--- config.mk ---
export PLATFORM = asap7
export DESIGN_NAME = uart_loader_flat
export DESIGN_NICKNAME = d
export VERILOG_FILES = /design/src/rtl/uart_loader_if.sv /design/src/rtl/uart_loader.sv /design/src/flat_wrapper.sv
export SDC_FILE = /design/constraint.sdc
export NUM_CORES = 1
export LEC_CHECK = 0
export ABC_AREA = 0
export BUFFER_PORTS_ARGS = -buffer_cell BUFx3_ASAP7_75t_R
export CAP_MARGIN = 20
export CELL_PAD_IN_SITES_DETAIL_PLACEMENT = 1
export CELL_PAD_IN_SITES_GLOBAL_PLACEMENT = 1
export CORE_ASPECT_RATIO = 1.75
export CORE_MARGIN = 1.2
export CORE_UTILIZATION = 48
export CORNER = BC
export CTS_CLUSTER_SIZE = 40
export DETAILED_ROUTE_END_ITERATION = 6
export MAX_ROUTING_LAYER = M5
export PLACE_DENSITY = 0.9
export SYNTH_ARGS = -nofsm -noshare
export SYNTH_HDL_FRONTEND = slang
export SYNTH_SLANG_ARGS = --single-unit
--- constraint.sdc ---
# times in ps, capacitances in fF
create_clock -name clk -period 380 [get_ports clk]
set_input_delay 38 -clock clk [delete_from_list [all_inputs] [get_ports clk]]
set_output_delay 38 -clock clk [all_outputs]
set_load 2 [all_outputs]
--- src/rtl/uart_loader_if.sv ---
// rtl/uart_loader_if.sv - signal bundle between the UART loader and its surroundings
//
// Purpose: groups the loader's control, UART rx/tx and memory write signals.
// Modports:
//   master - the loader itself (consumes rx/enable/tx_ready, drives tx/mem/status)
//   slave  - the environment side (UART, memory arbiter, CPU stall logic)
// Signals:
//   en_i          loader enable
//   rx_valid_i    one-cycle pulse, rx_data_i valid
//   rx_data_i     received byte
//   tx_ready_i    UART transmitter can accept a byte
//   tx_valid_o    response byte pending
//   tx_data_o     response byte
//   mem_we_o      one-cycle memory write strobe
//   mem_addr_o    word-aligned byte address
//   mem_wdata_o   word written
//   hold_o        CPU hold request
//   done_o        frame accepted pulse
//   err_o         NAK or timeout pulse
interface uart_loader_if;
  logic        en_i;
  logic        rx_valid_i;
  logic [7:0]  rx_data_i;
  logic        tx_ready_i;
  logic        tx_valid_o;
  logic [7:0]  tx_data_o;
  logic        mem_we_o;
  logic [31:0] mem_addr_o;
  logic [31:0] mem_wdata_o;
  logic        hold_o;
  logic        done_o;
  logic        err_o;

  modport master (
    input  en_i, rx_valid_i, rx_data_i, tx_ready_i,
    output tx_valid_o, tx_data_o, mem_we_o, mem_addr_o, mem_wdata_o,
           hold_o, done_o, err_o
  );

  modport slave (
    output en_i, rx_valid_i, rx_data_i, tx_ready_i,
    input  tx_valid_o, tx_data_o, mem_we_o, mem_addr_o, mem_wdata_o,
           hold_o, done_o, err_o
  );
endinterface

--- src/rtl/uart_loader.sv ---
// rtl/uart_loader.sv - UART boot loader writing framed images into memory
//
// Purpose: parses SYNC, ADDR[4], COUNT[2], DATA[4*COUNT], CHK[1] frames from
// the UART rx byte stream, writes each completed little-endian word to memory,
// and answers with ACK/NAK on the UART tx path. Holds the CPU while a frame is
// in progress.
// Ports:
//   clk   system clock
//   rst_n synchronous active-low reset
//   bus   uart_loader_if.master (enable, rx, tx, memory write, status)
module uart_loader #(
  parameter logic [7:0]  SYNC_BYTE = 8'hA5,
  parameter logic [7:0]  ACK_BYTE  = 8'h06,
  parameter logic [7:0]  NAK_BYTE  = 8'h15,
  parameter logic [31:0] TIMEOUT   = 32'd5_000_000
) (
  input  logic           clk,
  input  logic           rst_n,
  uart_loader_if.master  bus
);

  localparam logic [31:0] TMO_LAST = TIMEOUT - 32'd1;

  typedef enum logic [2:0] {
    S_IDLE, S_ADDR, S_CNT, S_DATA, S_CHK, S_RESP
  } state_t;

  state_t      state_q, state_d;
  logic [17:0] byte_idx_q, byte_idx_d;   // field byte index; in DATA, total data bytes
  logic [23:0] word_q, word_d;           // first three bytes of the field/word in progress
  logic [29:0] addr_q, addr_d;           // ADDR[31:2]
  logic [15:0] count_q, count_d;
  logic [7:0]  chk_q, chk_d;
  logic [31:0] tmo_q, tmo_d;
  logic        tx_valid_q, tx_valid_d;
  logic [7:0]  tx_data_q, tx_data_d;
  logic        mem_we_q, mem_we_d;
  logic [31:0] mem_addr_q, mem_addr_d;
  logic [31:0] mem_wdata_q, mem_wdata_d;
  logic        hold_q, hold_d;

  logic        rx;
  logic [7:0]  rx_byte;
  logic        in_frame;
  logic        handshake;
  logic        timeout_hit;
  logic [15:0] count_m1;
  logic        last_data;
  logic [15:0] count_new;

  assign rx          = bus.rx_valid_i;
  assign rx_byte     = bus.rx_data_i;
  assign in_frame    = (state_q == S_ADDR) || (state_q == S_CNT) ||
                       (state_q == S_DATA) || (state_q == S_CHK);
  assign handshake   = bus.en_i && (state_q == S_RESP) && tx_valid_q && bus.tx_ready_i;
  // A byte arriving on the expiry cycle still counts as activity.
  assign timeout_hit = bus.en_i && in_frame && !rx && (tmo_q == TMO_LAST);
  assign count_m1    = count_q - 16'd1;
  assign last_data   = (byte_idx_q == {count_m1, 2'b11});
  // Low COUNT byte was shifted into word_q[23:16] one byte earlier.
  assign count_new   = {rx_byte, word_q[23:16]};

  // State register
  always_ff @(posedge clk) begin
    if (!rst_n) begin
      state_q     <= S_IDLE;
      byte_idx_q  <= '0;
      word_q      <= '0;
      addr_q      <= '0;
      count_q     <= '0;
      chk_q       <= '0;
      tmo_q       <= '0;
      tx_valid_q  <= 1'b0;
      tx_data_q   <= '0;
      mem_we_q    <= 1'b0;
      mem_addr_q  <= '0;
      mem_wdata_q <= '0;
      hold_q      <= 1'b0;
    end else begin
      state_q     <= state_d;
      byte_idx_q  <= byte_idx_d;
      word_q      <= word_d;
      addr_q      <= addr_d;
      count_q     <= count_d;
      chk_q       <= chk_d;
      tmo_q       <= tmo_d;
      tx_valid_q  <= tx_valid_d;
      tx_data_q   <= tx_data_d;
      mem_we_q    <= mem_we_d;
      mem_addr_q  <= mem_addr_d;
      mem_wdata_q <= mem_wdata_d;
      hold_q      <= hold_d;
    end
  end

  // Next-state and datapath
  always_comb begin
    state_d     = state_q;
    byte_idx_d  = byte_idx_q;
    word_d      = word_q;
    addr_d      = addr_q;
    count_d     = count_q;
    chk_d       = chk_q;
    tmo_d       = tmo_q;
    tx_valid_d  = tx_valid_q;
    tx_data_d   = tx_data_q;
    mem_we_d    = 1'b0;
    mem_addr_d  = mem_addr_q;
    mem_wdata_d = mem_wdata_q;
    hold_d      = hold_q;

    if (in_frame) begin
      tmo_d = rx ? 32'd0 : tmo_q + 32'd1;
    end

    if (!bus.en_i) begin
      state_d     = S_IDLE;
      byte_idx_d  = '0;
      word_d      = '0;
      addr_d      = '0;
      count_d     = '0;
      chk_d       = '0;
      tmo_d       = '0;
      tx_valid_d  = 1'b0;
      tx_data_d   = '0;
      mem_addr_d  = '0;
      mem_wdata_d = '0;
      hold_d      = 1'b0;
    end else if (timeout_hit) begin
      state_d = S_IDLE;
      tmo_d   = '0;
      hold_d  = 1'b0;
    end else begin
      case (state_q)
        S_IDLE: begin
          if (rx && rx_byte == SYNC_BYTE) begin
            state_d    = S_ADDR;
            byte_idx_d = '0;
            chk_d      = '0;
            tmo_d      = '0;
            hold_d     = 1'b1;
          end
        end
        S_ADDR: begin
          if (rx) begin
            chk_d      = chk_q ^ rx_byte;
            word_d     = {rx_byte, word_q[23:8]};
            byte_idx_d = byte_idx_q + 18'd1;
            if (byte_idx_q[1:0] == 2'd3) begin
              addr_d     = {rx_byte, word_q[23:2]};
              byte_idx_d = '0;
              state_d    = S_CNT;
            end
          end
        end
        S_CNT: begin
          if (rx) begin
            chk_d      = chk_q ^ rx_byte;
            word_d     = {rx_byte, word_q[23:8]};
            byte_idx_d = byte_idx_q + 18'd1;
            if (byte_idx_q[0]) begin
              count_d    = count_new;
              byte_idx_d = '0;
              if (count_new == 16'd0) begin
                state_d    = S_RESP;
                tx_valid_d = 1'b1;
                tx_data_d  = NAK_BYTE;
              end else begin
                state_d = S_DATA;
              end
            end
          end
        end
        S_DATA: begin
          if (rx) begin
            chk_d      = chk_q ^ rx_byte;
            word_d     = {rx_byte, word_q[23:8]};
            byte_idx_d = byte_idx_q + 18'd1;
            if (byte_idx_q[1:0] == 2'd3) begin
              mem_we_d    = 1'b1;
              mem_addr_d  = {addr_q, 2'b00} + {12'd0, byte_idx_q[17:2], 2'b00};
              mem_wdata_d = {rx_byte, word_q};
              if (last_data) begin
                state_d = S_CHK;
              end
            end
          end
        end
        S_CHK: begin
          if (rx) begin
            state_d    = S_RESP;
            tx_valid_d = 1'b1;
            tx_data_d  = (rx_byte == chk_q) ? ACK_BYTE : NAK_BYTE;
          end
        end
        S_RESP: begin
          if (handshake) begin
            state_d    = S_IDLE;
            tx_valid_d = 1'b0;
            tx_data_d  = '0;
            hold_d     = 1'b0;
          end
        end
        default: state_d = S_IDLE;
      endcase
    end
  end

  // Outputs; en_i low drops everything in the same cycle.
  always_comb begin
    bus.tx_valid_o  = bus.en_i & tx_valid_q;
    bus.tx_data_o   = bus.en_i ? tx_data_q : 8'd0;
    bus.mem_we_o    = bus.en_i & mem_we_q;
    bus.mem_addr_o  = bus.en_i ? mem_addr_q : 32'd0;
    bus.mem_wdata_o = bus.en_i ? mem_wdata_q : 32'd0;
    bus.hold_o      = bus.en_i & hold_q;
    bus.done_o      = handshake && (tx_data_q == ACK_BYTE);
    bus.err_o       = (handshake && (tx_data_q != ACK_BYTE)) || timeout_hit;
  end

endmodule

--- src/flat_wrapper.sv ---
// flat-port wrapper written by rule: the top's interface ports become plain ports
module uart_loader_flat 
#(
  parameter logic [7:0]  SYNC_BYTE = 8'hA5,
  parameter logic [7:0]  ACK_BYTE  = 8'h06,
  parameter logic [7:0]  NAK_BYTE  = 8'h15,
  parameter logic [31:0] TIMEOUT   = 32'd5_000_000
)
  (clk, rst_n, bus_en_i, bus_rx_valid_i, bus_rx_data_i, bus_tx_ready_i, bus_tx_valid_o, bus_tx_data_o, bus_mem_we_o, bus_mem_addr_o, bus_mem_wdata_o, bus_hold_o, bus_done_o, bus_err_o);
  uart_loader_if bus_i ();
  input  logic clk;
  input  logic rst_n;
  input wire logic [$bits(bus_i.en_i)-1:0] bus_en_i;
  input wire logic [$bits(bus_i.rx_valid_i)-1:0] bus_rx_valid_i;
  input wire logic [$bits(bus_i.rx_data_i)-1:0] bus_rx_data_i;
  input wire logic [$bits(bus_i.tx_ready_i)-1:0] bus_tx_ready_i;
  output wire logic [$bits(bus_i.tx_valid_o)-1:0] bus_tx_valid_o;
  output wire logic [$bits(bus_i.tx_data_o)-1:0] bus_tx_data_o;
  output wire logic [$bits(bus_i.mem_we_o)-1:0] bus_mem_we_o;
  output wire logic [$bits(bus_i.mem_addr_o)-1:0] bus_mem_addr_o;
  output wire logic [$bits(bus_i.mem_wdata_o)-1:0] bus_mem_wdata_o;
  output wire logic [$bits(bus_i.hold_o)-1:0] bus_hold_o;
  output wire logic [$bits(bus_i.done_o)-1:0] bus_done_o;
  output wire logic [$bits(bus_i.err_o)-1:0] bus_err_o;
  assign bus_i.en_i = bus_en_i;
  assign bus_i.rx_valid_i = bus_rx_valid_i;
  assign bus_i.rx_data_i = bus_rx_data_i;
  assign bus_i.tx_ready_i = bus_tx_ready_i;
  assign bus_tx_valid_o = bus_i.tx_valid_o;
  assign bus_tx_data_o = bus_i.tx_data_o;
  assign bus_mem_we_o = bus_i.mem_we_o;
  assign bus_mem_addr_o = bus_i.mem_addr_o;
  assign bus_mem_wdata_o = bus_i.mem_wdata_o;
  assign bus_hold_o = bus_i.hold_o;
  assign bus_done_o = bus_i.done_o;
  assign bus_err_o = bus_i.err_o;
  uart_loader #(.SYNC_BYTE(SYNC_BYTE), .ACK_BYTE(ACK_BYTE), .NAK_BYTE(NAK_BYTE), .TIMEOUT(TIMEOUT)) u_core (.clk(clk), .rst_n(rst_n), .bus(bus_i));
endmodule
==> run_results.csv, run 1 <==
group,metric,value,unit
floorplan,starting_density_of_the_core,0.488,
setup_path,worst-r2r-cell-count,8,
placement,post_dp_cell_area,166,um2
sta,setup_total_negative_slack,0,ps
clock_network,cts_buffer_depth,2,
detailed_routing,drt-initial-drc-count,213,
clock_network,insertion_delay,63,ps
floorplan,die_area,428,um2
setup_path,reg2reg_setup_slack,47,ps
finish,total_number_of_nets_in_the_final_design,1329,
global_routing,grt_max_degree,77,
global_routing,grt_remaining_overflow,0,
placement,dp_slack,47.3,ps
global_routing,grt_pass1_wl,5.54,mm
setup_path,critPathBufInv,0,
detailed_routing,detailroute.wirelength.m3,2.01,mm
clock_network,numCtsBuffers,17,
pwr,leakage,125,nW
clock_network,clock_tree.root_cell,"BUFx8",
global_routing,globalRouteTotalUtil,0.130,
setup_path,arrival,386,ps
sta,tightest_slew,188,ps
detailed_routing,drc_errors,0,
yosys,synth_comb_area_leader,"simple AND/OR/NAND/NOR gates",
run_status,result_of_the_run,"complete, no violations",
detailed_routing,m4_wirelength,249,um
setup_path,r2r-start,"u_core.state_q[0]",
yosys,synth_top_cell_area_share,0.363,
sta,final_hold_viol_count,0,
clock_network,htree_num_levels,4,
finish,stdcell_area,175,um2
pwr,p_sw,0.374,mW
detailed_routing,top_layer,"M5",
setup_path,cp_slowest_cell,"DFFHQNx1",
yosys,yosys.cell_count.top_type,"DFFHQNx1",
pwr,power.switching_fraction,0.225,
setup_path,critical_path.startpoint_type,"flop",
pwr,pwr-share-clk,0.502,
detailed_routing,detail-route-antenna-nets,0,
sta,report.final.setup_viol,0,
sta,timing.max_slew.rel_slack,0.411,
finish,area_delta_synth_final,9.73,%
finish,insertedDiodeCount,0,
detailed_routing,dr.pass1.iters,4,
yosys,post_synth_fa_ha_maj_area_fraction,0.0120,
sta,report.final.slew_viol_count,0,
yosys,netlist.top_cell.by_area,"DFFHQNx1",
setup_path,worst_r2r_endpoint,"u_core.tmo_q[31]",
detailed_routing,final_wl,3.53,mm
sta,fmax,3.00,GHz
yosys,yosys-top-cells-count,"DFFHQNx1, NAND2x1, INVx1",
setup_path,crit_path_start,"u_core.state_q[0]",
yosys,synthesis.area,159,um2
yosys,syn-instance-count,1283,
yosys,register_bit_total_from_synthesis,198,
pwr,share_seq_of_total_power,0.474,
setup_path,cp-end-kind,"flop",
yosys,synth_seq_area_share,0.363,
detailed_routing,vias_per_cell,7.32,
clock_network,cts_resized,0,
setup_path,worstPathCellList,"NAND2x2, XNOR2x1, OR5x1, OR5x1, OR5x1, OR4x1, XOR2x2, AND2x2",
finish,drive_gt1_frac,0.421,
detailed_routing,total_via_count_after_detailed_routing,11007,
yosys,synth_compound_gate_area_share,0.180,
finish,final_core_util,0.536,
floorplan,floorplan.rows,88,
yosys,synth-async-reset-ratio,0,
setup_path,crit_fanout,9,
sta,final_critical_path_setup_slack,46.6,ps
placement,place.detailed.hpwl,2.60,mm
floorplan,die_h,26.5,um
yosys,post_synth_main_area_contributors,"DFFHQNx1, OA211x2, NAND2x1",
floorplan,placeable_core_area,326,um2
run,max-cap-violations,0,
yosys,netlist-cell-type-count,39,
yosys,synth_simple_gate_area_frac,0.294,
pwr,power_density,9510,nW/um2
min_path,hp-class,"primary input to flop",
pwr,power.combinational.fraction,0.023,
setup_path,timing.critical_path.required,433,ps
clock_network,tritoncts,"done",
setup_path,critical_path_stages,8,
placement,finalWeightedCongestion,0.650,
floorplan,top_level_ports,90,
detailed_routing,routedWlPerCell,2.35,um
clock_network,numClockSinks,198,
yosys,synth-warning-count,1,
setup_path,worst-setup-path-type,"flop to flop",
floorplan,die_span_x,16.2,um
setup_path,most_numerous_cell_on_the_critical_path,"OR5x1",
placement,port_buffers,83,
pwr,p_int,1.29,mW
setup_path,crit_path_max_incr_delay,59,ps
setup_path,critical_path.endpoint,"u_core.tmo_q[31]",
setup_path,worst_path_dominant_cell_family,"simple AND/OR/NAND/NOR gates",
yosys,synth_area_per_cell,0.124,um2
pwr,ir_worst_vdd,0.00382,V
sta,finClkSkew,6.15,ps
sta,share_of_the_cycle_needed_by_the_critical_path_after_routing,0.877,
detailed_routing,wl_m2,1.18,mm
sta,finalWorstPathRequiredPeriod,333,ps
clock_network,clock_transition_at_path_regs,12,ps
yosys,yosys.area_share.xor_xnor,0.0676,
sta,grt_setup_unrepaired,"no",
global_routing,via_count_of_the_first_global_routing_pass,10901,
yosys,synth_ff_type,"DFFHQNx1",
==> state kept, by name (all words and copies together), names as in the netlist <==
signal,cells
u_core.addr_q,30
u_core.byte_idx_q,18
u_core.chk_q,8
u_core.count_q,16
u_core.hold_q,1
u_core.mem_addr_q,30
u_core.mem_wdata_q,32
u_core.mem_we_q,1
u_core.state_q,3
u_core.tmo_q,32
u_core.tx_data_q,3
u_core.word_q,24
==> cell usage in the layout, fill, tap and decap left out, types with 3 or more instances in the layout <==
| cell | count |
|---|---|
| OR5x1 | 14 |
| NAND2x1 | 142 |
| OA211x2 | 115 |
| BUFx16f | 16 |
| AO21x1 | 36 |
| BUFx2 | 10 |
| TIELOx1 | 6 |
| INVx1 | 136 |
| BUFx6f | 3 |
| XNOR2x2 | 36 |
| AO32x1 | 3 |
| AND5x1 | 10 |
| OA21x2 | 71 |
| NOR2x1 | 25 |
| XOR2x2 | 30 |
| AND4x1 | 18 |
| OR4x1 | 27 |
| BUFx12 | 3 |
| AND3x1 | 68 |
| OAI21x1 | 10 |
| AND2x2 | 108 |
| DFFHQNx1 | 198 |
| AOI21x1 | 9 |
| NAND3x1 | 6 |
| OR2x2 | 40 |
| OR3x1 | 51 |
| MAJx2 | 13 |
| BUFx3 | 96 |
==> cell families (layout without fill, tap and decap cells) <==
group	count (synthesis)	count (layout)
other	1	6
flip-flops	198	198
AO/OA/AOI/OAI	256	256
XOR/XNOR	67	67
adder cells (fa/ha/maj)	14	14
AND/OR/NAND/NOR	512	512
buffers and inverters	235	274
==> power by group through the flow <==
| stage | combinational, mW | sequential, mW | clock (mW) |
|---|---|---|---|
| 6_report | 0.0386 | 0.787 | 0.834 |
| 5_1_grt | 0.0405 | 0.786 | 0.862 |
| 4_1_cts | 0.0386 | 0.788 | 0.840 |
| 3_5_place_dp | 0.0366 | 0.812 | 0 |
| 3_3_place_gp | 0.0365 | 0.812 | 0 |
| 2_1_floorplan | 0.0346 | 0.812 | 0 |
==> worst min path at each step <==
stage	from	cells past startpoint	to	slack, ps
6_report	bus_rx_valid_i	3	u_core.state_q[2]	10
5_1_grt	bus_rx_valid_i	3	u_core.state_q[2]	8
4_1_cts	bus_rx_data_i[4]	3	u_core.word_q[20]	7
3_5_place_dp	u_core.mem_addr_q[28]	2	u_core.mem_addr_q[28]	45
3_3_place_gp	u_core.tmo_q[5]	2	u_core.tmo_q[5]	45
2_1_floorplan	u_core.mem_addr_q[14]	2	u_core.mem_addr_q[14]	44
==> worst register-to-register path, delay by kind of cell (launching register included) <==
family | cells | stage delay [ps]
xor gates and xnor gates | 2 | 47
DFF | 1 | 59
and+or+nand+nor | 6 | 220
==> metrics by stage <==
step	hold slack, ps	power [mW]	std cells
2_1_floorplan	43.9	0.847	1288
3_3_place_gp	45.3	0.849	1464
3_5_place_dp	45.4	0.849	1464
4_1_cts	7.30	1.67	1503
5_1_grt	7.85	1.69	1503
6_report	9.58	1.66	1503
==> area by class of cell <==
type                       instances  area, um2
tie                                6      0.262
clock buffer                      23       6.27
clock inverter                     8       1.75
fill                            2246        151
timing repair buffer             107       9.42
multi-input combinational        849       88.1
inverter                         136       5.95
tap                              176       5.13
sequential                       198       57.7
==> layer usage <==
| metal | vias up | global-route usage |
|---|---|---|
| M1 | 4376 | - |
| M2 | 6100 | 0.191 |
| M3 | 457 | 0.239 |
| M4 | 74 | 0.0208 |
| M5 | 0 | 0.0282 |
| M6 | 0 | - |
| M7 | - | - |
==> timing repair <==
| action | CTS | global route |
|---|---|---|
| setup buffers | 0 | 0 |
| hold buffers | 8 | 0 |
| hold endpoints to repair | 8 | 0 |
| setup endpoints to repair | 0 | 0 |
Note: power is estimated with default switching activity, not from simulation.
==> run 2: changes to the inputs <==
--- a/config.mk
+++ b/config.mk
@@ -8,9 +8,8 @@
 export ABC_AREA = 0
 export BUFFER_PORTS_ARGS = -buffer_cell BUFx3_ASAP7_75t_R
 export CAP_MARGIN = 20
-export CELL_PAD_IN_SITES_DETAIL_PLACEMENT = 1
+export CELL_PAD_IN_SITES_DETAIL_PLACEMENT = 0
 export CELL_PAD_IN_SITES_GLOBAL_PLACEMENT = 1
-export CORE_ASPECT_RATIO = 1.75
 export CORE_MARGIN = 1.2
 export CORE_UTILIZATION = 48
 export CORNER = BC
==> run 2 against run 1 <==
Against the previous run: sequential share of layout area increased by 0.52 points; clock skew grew 0.44 ps; first-iteration DRC count up 62%; critical path type unchanged; highest routed layer unchanged.
==> run_results.csv, run 2 (synthesis results as in run 1) <==
group,metric,value,unit
floorplan,die_area,425,um2
detailed_routing,drt-initial-drc-count,345,
setup_path,worst_path_dominant_cell_family,"simple AND/OR/NAND/NOR gates",
clock_network,numCtsBuffers,17,
clock_network,post-cts-setup-buffers,0,
sta,fmax,3.06,GHz
setup_path,most_numerous_cell_on_the_critical_path,"OR5x1",
sta,timing.max_slew.rel_slack,0.369,
sta,tightest_slew,202,ps
global_routing,grt_remaining_overflow,0,
setup_path,worstPathCellList,"NAND2x2, XNOR2x1, OR5x1, OR5x1, OR5x1, OR4x1, XOR2x2, AND2x2",
run,max-cap-violations,0,
placement,dp.cells,1423,
placement,dp_slack,50.2,ps
clock_network,ctsHoldBuffers,9,
clock_network,insertion_delay,67,ps
floorplan,starting_density_of_the_core,0.492,
detailed_routing,detail-route-antenna-nets,0,
sta,final_hold_viol_count,0,
finish,area_occupied_by_multi_input_gates,88.1,um2
floorplan,top_level_ports,90,
sta,finalWorstPathRequiredPeriod,327,ps
sta,setup_total_negative_slack,0,ps
setup_path,timing.critical_path.required,438,ps
detailed_routing,dr.pass1.iters,4,
finish,final_cell_mix,"DFFHQNx1, NAND2x1, INVx1",
setup_path,critPathBufInv,0,
clock_network,clock_tree.root_cell,"BUFx4",
pwr,leakage,123,nW
placement,port_buffers,83,
sta,report.final.slew_viol_count,0,
finish,stdcell_area,172,um2
sta,final_critical_path_setup_slack,53.0,ps
finish,insertedDiodeCount,0,
finish,drive_gt1_frac,0.423,
setup_path,worst-setup-path-type,"flop to flop",
setup_path,crit_fanout,9,
clock_network,htree_num_levels,4,
sta,grt_setup_unrepaired,"no",
setup_path,arrival,385,ps
detailed_routing,final_wl,3.13,mm
sta,report.final.setup_viol,0,
floorplan,placeable_core_area,323,um2
min_path,hp-class,"primary input to flop",
finish,layout.filler_cells,1622,
finish,layout.cells.non_filler,1464,
setup_path,crit_path_max_incr_delay,59,ps
placement,post_dp_cell_area,165,um2
detailed_routing,vias_per_cell,7.48,
sta,share_of_the_cycle_needed_by_the_critical_path_after_routing,0.860,
floorplan,die_h,20.6,um
sta,finClkSkew,6.59,ps
pwr,power_density,8480,nW/um2
global_routing,via_count_of_the_first_global_routing_pass,9925,
setup_path,cp-end-kind,"flop",
clock_network,clock_transition_at_path_regs,16,ps
clock_network,numClockSinks,198,
clock_network,tritoncts,"done",
run_status,result_of_the_run,"complete, no violations",
global_routing,grt_max_degree,70,
clock_network,cts_buffer_depth,2,
floorplan,die_span_x,20.6,um
placement,place.detailed.hpwl,2.26,mm
placement,finalWeightedCongestion,0.616,
detailed_routing,drc_errors,0,
detailed_routing,routedWlPerCell,2.14,um
pwr,ir_worst_vdd,0.00376,V
detailed_routing,total_via_count_after_detailed_routing,10946,
setup_path,critical_path.startpoint_type,"flop",
finish,area_delta_synth_final,8.04,%
clock_network,cts_resized,0,
finish,total_number_of_nets_in_the_final_design,1333,
setup_path,cp_slowest_cell,"DFFHQNx1",
finish,reg_top3,"u_core.mem_wdata_q x32, u_core.tmo_q x32",
global_routing,grt_pass1_wl,4.99,mm
finish,final-seq-area,57.7,um2
global_routing,globalRouteTotalUtil,0.116,
finish,layout.cells.most_common,"DFFHQNx1",
floorplan,floorplan.rows,66,
[run 2: cell count changes in the layout (fill, tap and decap cells not counted), sizes merged]
| cell | before | now |
|---|---|---|
| CKINVDC | 4 | 7 |
| INV | 140 | 142 |
[run 2: worst paths after layout]
kind / slack, ps / cells past startpoint / end / from
max: 53 / 8 / u_core.tmo_q[31] / u_core.state_q[0]
min: 5 / 3 / u_core.word_q[17] / bus_rx_data_i[1]
max reg2reg: 53 / 8 / u_core.tmo_q[31] / u_core.state_q[0]
min reg2reg: 46 / 2 / u_core.mem_addr_q[18] / u_core.mem_addr_q[18]
[run 2: report_power, final]
group	internal [mW]	leakage, nW	total (mW)	switching, mW
Combinational	0.0118	85.7	0.0390	0.0272
Clock	0.291	4.65	0.635	0.344
Sequential	0.784	32.7	0.784	0.000257
Total	1.09	123	1.46	0.371
[run 2: through the flow]
step | total power, mW | utilization | hold WS [ps]
2_1_floorplan | 0.847 | - | 43.9
3_3_place_gp | 0.849 | 0.510 | 45.1
3_5_place_dp | 0.849 | 0.510 | 45.5
4_1_cts | 1.46 | 0.532 | 3.63
5_1_grt | 1.49 | 0.532 | 3.07
6_report | 1.46 | 0.532 | 5.23
[run 2: layout make-up]
cell class,instances,area share
clock buffer,19,0.0207
timing repair buffer,111,0.0557
sequential,198,0.336
multi-input combinational,849,0.512
inverter,136,0.0346
tie,6,0.00153
tap,132,0.0224
clock inverter,13,0.0168
[run 2: metal layers]
metal | up-vias | routed length, um | global-route usage
M1 | 4384 | - | -
M2 | 6000 | 1320 | 0.217
M3 | 492 | 1510 | 0.174
M4 | 70 | 232 | 0.0194
M5 | 0 | 71 | 0.0214
M6 | 0 | 0 | -
M7 | - | 0 | -
[run 2: worst register-to-register path: cells and delay by family (launching register included)]
family,cells,stage delay (ps)
XOR/XNOR,2,45
flip-flops,1,59
AND/OR/NAND/NOR,6,216
==> run 3: changes to the inputs <==
--- a/config.mk
+++ b/config.mk
@@ -15,6 +15,7 @@
 export CORNER = BC
 export CTS_CLUSTER_SIZE = 40
 export DETAILED_ROUTE_END_ITERATION = 6
+export HOLD_SLACK_MARGIN = 3.0
 export MAX_ROUTING_LAYER = M5
 export PLACE_DENSITY = 0.9
 export SYNTH_ARGS = -nofsm -noshare
==> constraint.sdc (replaced) <==
# times in ps, capacitances in fF
create_clock -name clk -period 320 [get_ports clk]
set_input_delay 32 -clock clk [delete_from_list [all_inputs] [get_ports clk]]
set_output_delay 32 -clock clk [all_outputs]
set_load 2 [all_outputs]
==> run 3 against run 2 <==
Against the previous run: sequential power grew 19%; first-iteration DRC count is 8.4% higher; power is 25% higher; critical path depth rose by 2; utilization rose by 1.4 points; via count rose by 1.9%; hold slack gained 0.71 ps; combinational power up 29%; non-clock buffer count grew 34; global-route usage up 0.41 points; critical path type unchanged; highest routed layer unchanged.
==> run_results.csv, run 3 (synthesis results as in run 1) <==
group,metric,value,unit
global_routing,globalRouteTotalUtil,0.120,
setup_path,critical_path.startpoint_type,"flop",
detailed_routing,wl_m2,1.31,mm
clock_network,tritoncts,"done",
global_routing,via_count_of_the_first_global_routing_pass,10031,
placement,place.detailed.hpwl,2.36,mm
setup_path,worst-r2r-cell-count,10,
pwr,power_density,10400,nW/um2
finish,final-seq-area,57.7,um2
setup_path,crit_fanout,7,
detailed_routing,detailroute.wirelength.m3,1.57,mm
clock_network,clock_transition_at_path_regs,17,ps
detailed_routing,detail-route-antenna-nets,0,
floorplan,die_span_x,20.6,um
clock_network,insertion_delay,67,ps
placement,finalWeightedCongestion,0.630,
global_routing,grt_max_degree,70,
detailed_routing,final_wl,3.27,mm
pwr,share_seq_of_total_power,0.508,
run,max-cap-violations,0,
placement,port_buffers,83,
detailed_routing,total_via_count_after_detailed_routing,11149,
finish,reg_top3,"u_core.mem_wdata_q x32, u_core.tmo_q x32",
floorplan,starting_density_of_the_core,0.492,
sta,report.final.slew_viol_count,0,
sta,share_of_the_cycle_needed_by_the_critical_path_after_routing,0.960,
setup_path,timing.critical_path.required,376,ps
setup_path,arrival,363,ps
detailed_routing,drc_errors,0,
min_path,holdPathStages,3,
finish,insertedDiodeCount,0,
floorplan,top_level_ports,90,
clock_network,cts_resized,0,
floorplan,placeable_core_area,323,um2
pwr,leakage,128,nW
clock_network,cts_buffer_depth,2,
floorplan,die_h,20.6,um
finish,area_delta_synth_final,10.8,%
sta,setup_total_negative_slack,0,ps
pwr,power.combinational.fraction,0.028,
clock_network,numCtsBuffers,17,
floorplan,floorplan.rows,66,
global_routing,grt_remaining_overflow,0,
clock_network,numClockSinks,198,
sta,tightest_slew,160,ps
sta,grt_setup_unrepaired,"no",
sta,finClkSkew,5.47,ps
finish,drive_gt1_frac,0.439,
run_status,result_of_the_run,"complete, no violations",
clock_network,clock_tree.root_cell,"BUFx4",
pwr,p_sw,0.488,mW
clock_network,htree_num_levels,4,
finish,total_number_of_nets_in_the_final_design,1367,
min_path,hp-class,"primary input to flop",
finish,layout.filler_cells,1619,
pwr,ir_worst_vdd,0.00588,V
global_routing,grt_pass1_wl,5.14,mm
detailed_routing,drt-initial-drc-count,374,
detailed_routing,m4_wirelength,316,um
sta,timing.max_slew.rel_slack,0.500,
floorplan,die_area,425,um2
finish,layout.cells.most_common,"DFFHQNx1",
pwr,power.switching_fraction,0.266,
sta,report.final.setup_viol,0,
clock_network,ctsHoldBuffers,18,
pwr,pwr-share-clk,0.464,
sta,finalWorstPathRequiredPeriod,307,ps
detailed_routing,vias_per_cell,7.44,
finish,area_occupied_by_multi_input_gates,88.1,um2
sta,fmax,3.26,GHz
detailed_routing,dr.pass1.iters,4,
pwr,p_int,1.34,mW
setup_path,cp-end-kind,"flop",
pwr,post-layout-total-power,1.83,mW
setup_path,worst-setup-path-type,"flop to flop",
sta,hold-worst-slack,5.95,ps
sta,final_hold_viol_count,0,
clock_network,post-cts-setup-buffers,0,
finish,final_core_util,0.545,
detailed_routing,routedWlPerCell,2.18,um
finish,final_cell_mix,"DFFHQNx1, NAND2x1, INVx1",
==> run 3: cell count changes in the layout (fill, tap and decap cells not counted), sizes merged <==
cell and delta:
INV -2, CKINVDC +3, BUF +33
==> run 3: power by group through the flow <==
stage / Combinational [mW] / Sequential [mW] / Clock (mW)
after detailed placement: 0.0451 / 0.964 / 0
final: 0.0505 / 0.930 / 0.850
after global placement: 0.0449 / 0.964 / 0
after floorplan: 0.0411 / 0.964 / 0
after CTS: 0.0503 / 0.931 / 0.855
after global routing: 0.0531 / 0.929 / 0.885
==> run 3: worst paths after layout <==
| path | startpoint | endpoint | slack [ps] |
|---|---|---|---|
| worst min-delay path | bus_rx_data_i[2] | u_core.count_q[10] | 6 |
| worst max register to register | u_core.byte_idx_q[3] | u_core.mem_addr_q[28] | 13 |
| worst max-delay path | u_core.byte_idx_q[3] | u_core.mem_addr_q[28] | 13 |
| worst min register to register | u_core.mem_addr_q[17] | u_core.mem_addr_q[17] | 46 |
==> run 3: layout make-up <==
cell class,instances,share of cell area
Clock buffer,18,0.0216
Tie cell,6,0.00149
Clock inverter,14,0.0227
Timing Repair Buffer,145,0.0714
Multi-Input combinational cell,849,0.500
Inverter,136,0.0338
Tap cell,132,0.0218
Sequential cell,198,0.328
==> run 3: critical path, stage by stage, from the launching register on <==
cell and delay (ps):
DFFHQNx1 47, INVx1 21, FAx1 27, MAJx2 26
MAJx2 21, OA21x2 19, OA21x2 22, OA221x2 33
OR3x1 30, OR5x1 37, NAND3x1 13
==> run 3: per-layer routing <==
layer | vias to the layer above | GRT usage | share of wire
M1 | 4452 | - | -
M2 | 6037 | 0.224 | 0.40
M3 | 586 | 0.179 | 0.48
M4 | 74 | 0.0261 | 0.097
M5 | 0 | 0.0194 | 0.022
M6 | 0 | - | 0
M7 | - | - | 0
==> run 3: stage by stage <==
stage               worst slack [ps]  area, um2  instances
finish                          12.8        176       1498
global route                    5.35        176       1498
CTS                             16.5        176       1497
detailed placement              15.6        167       1447
global placement                19.4        167       1447
floorplan                       1.28        159       1288
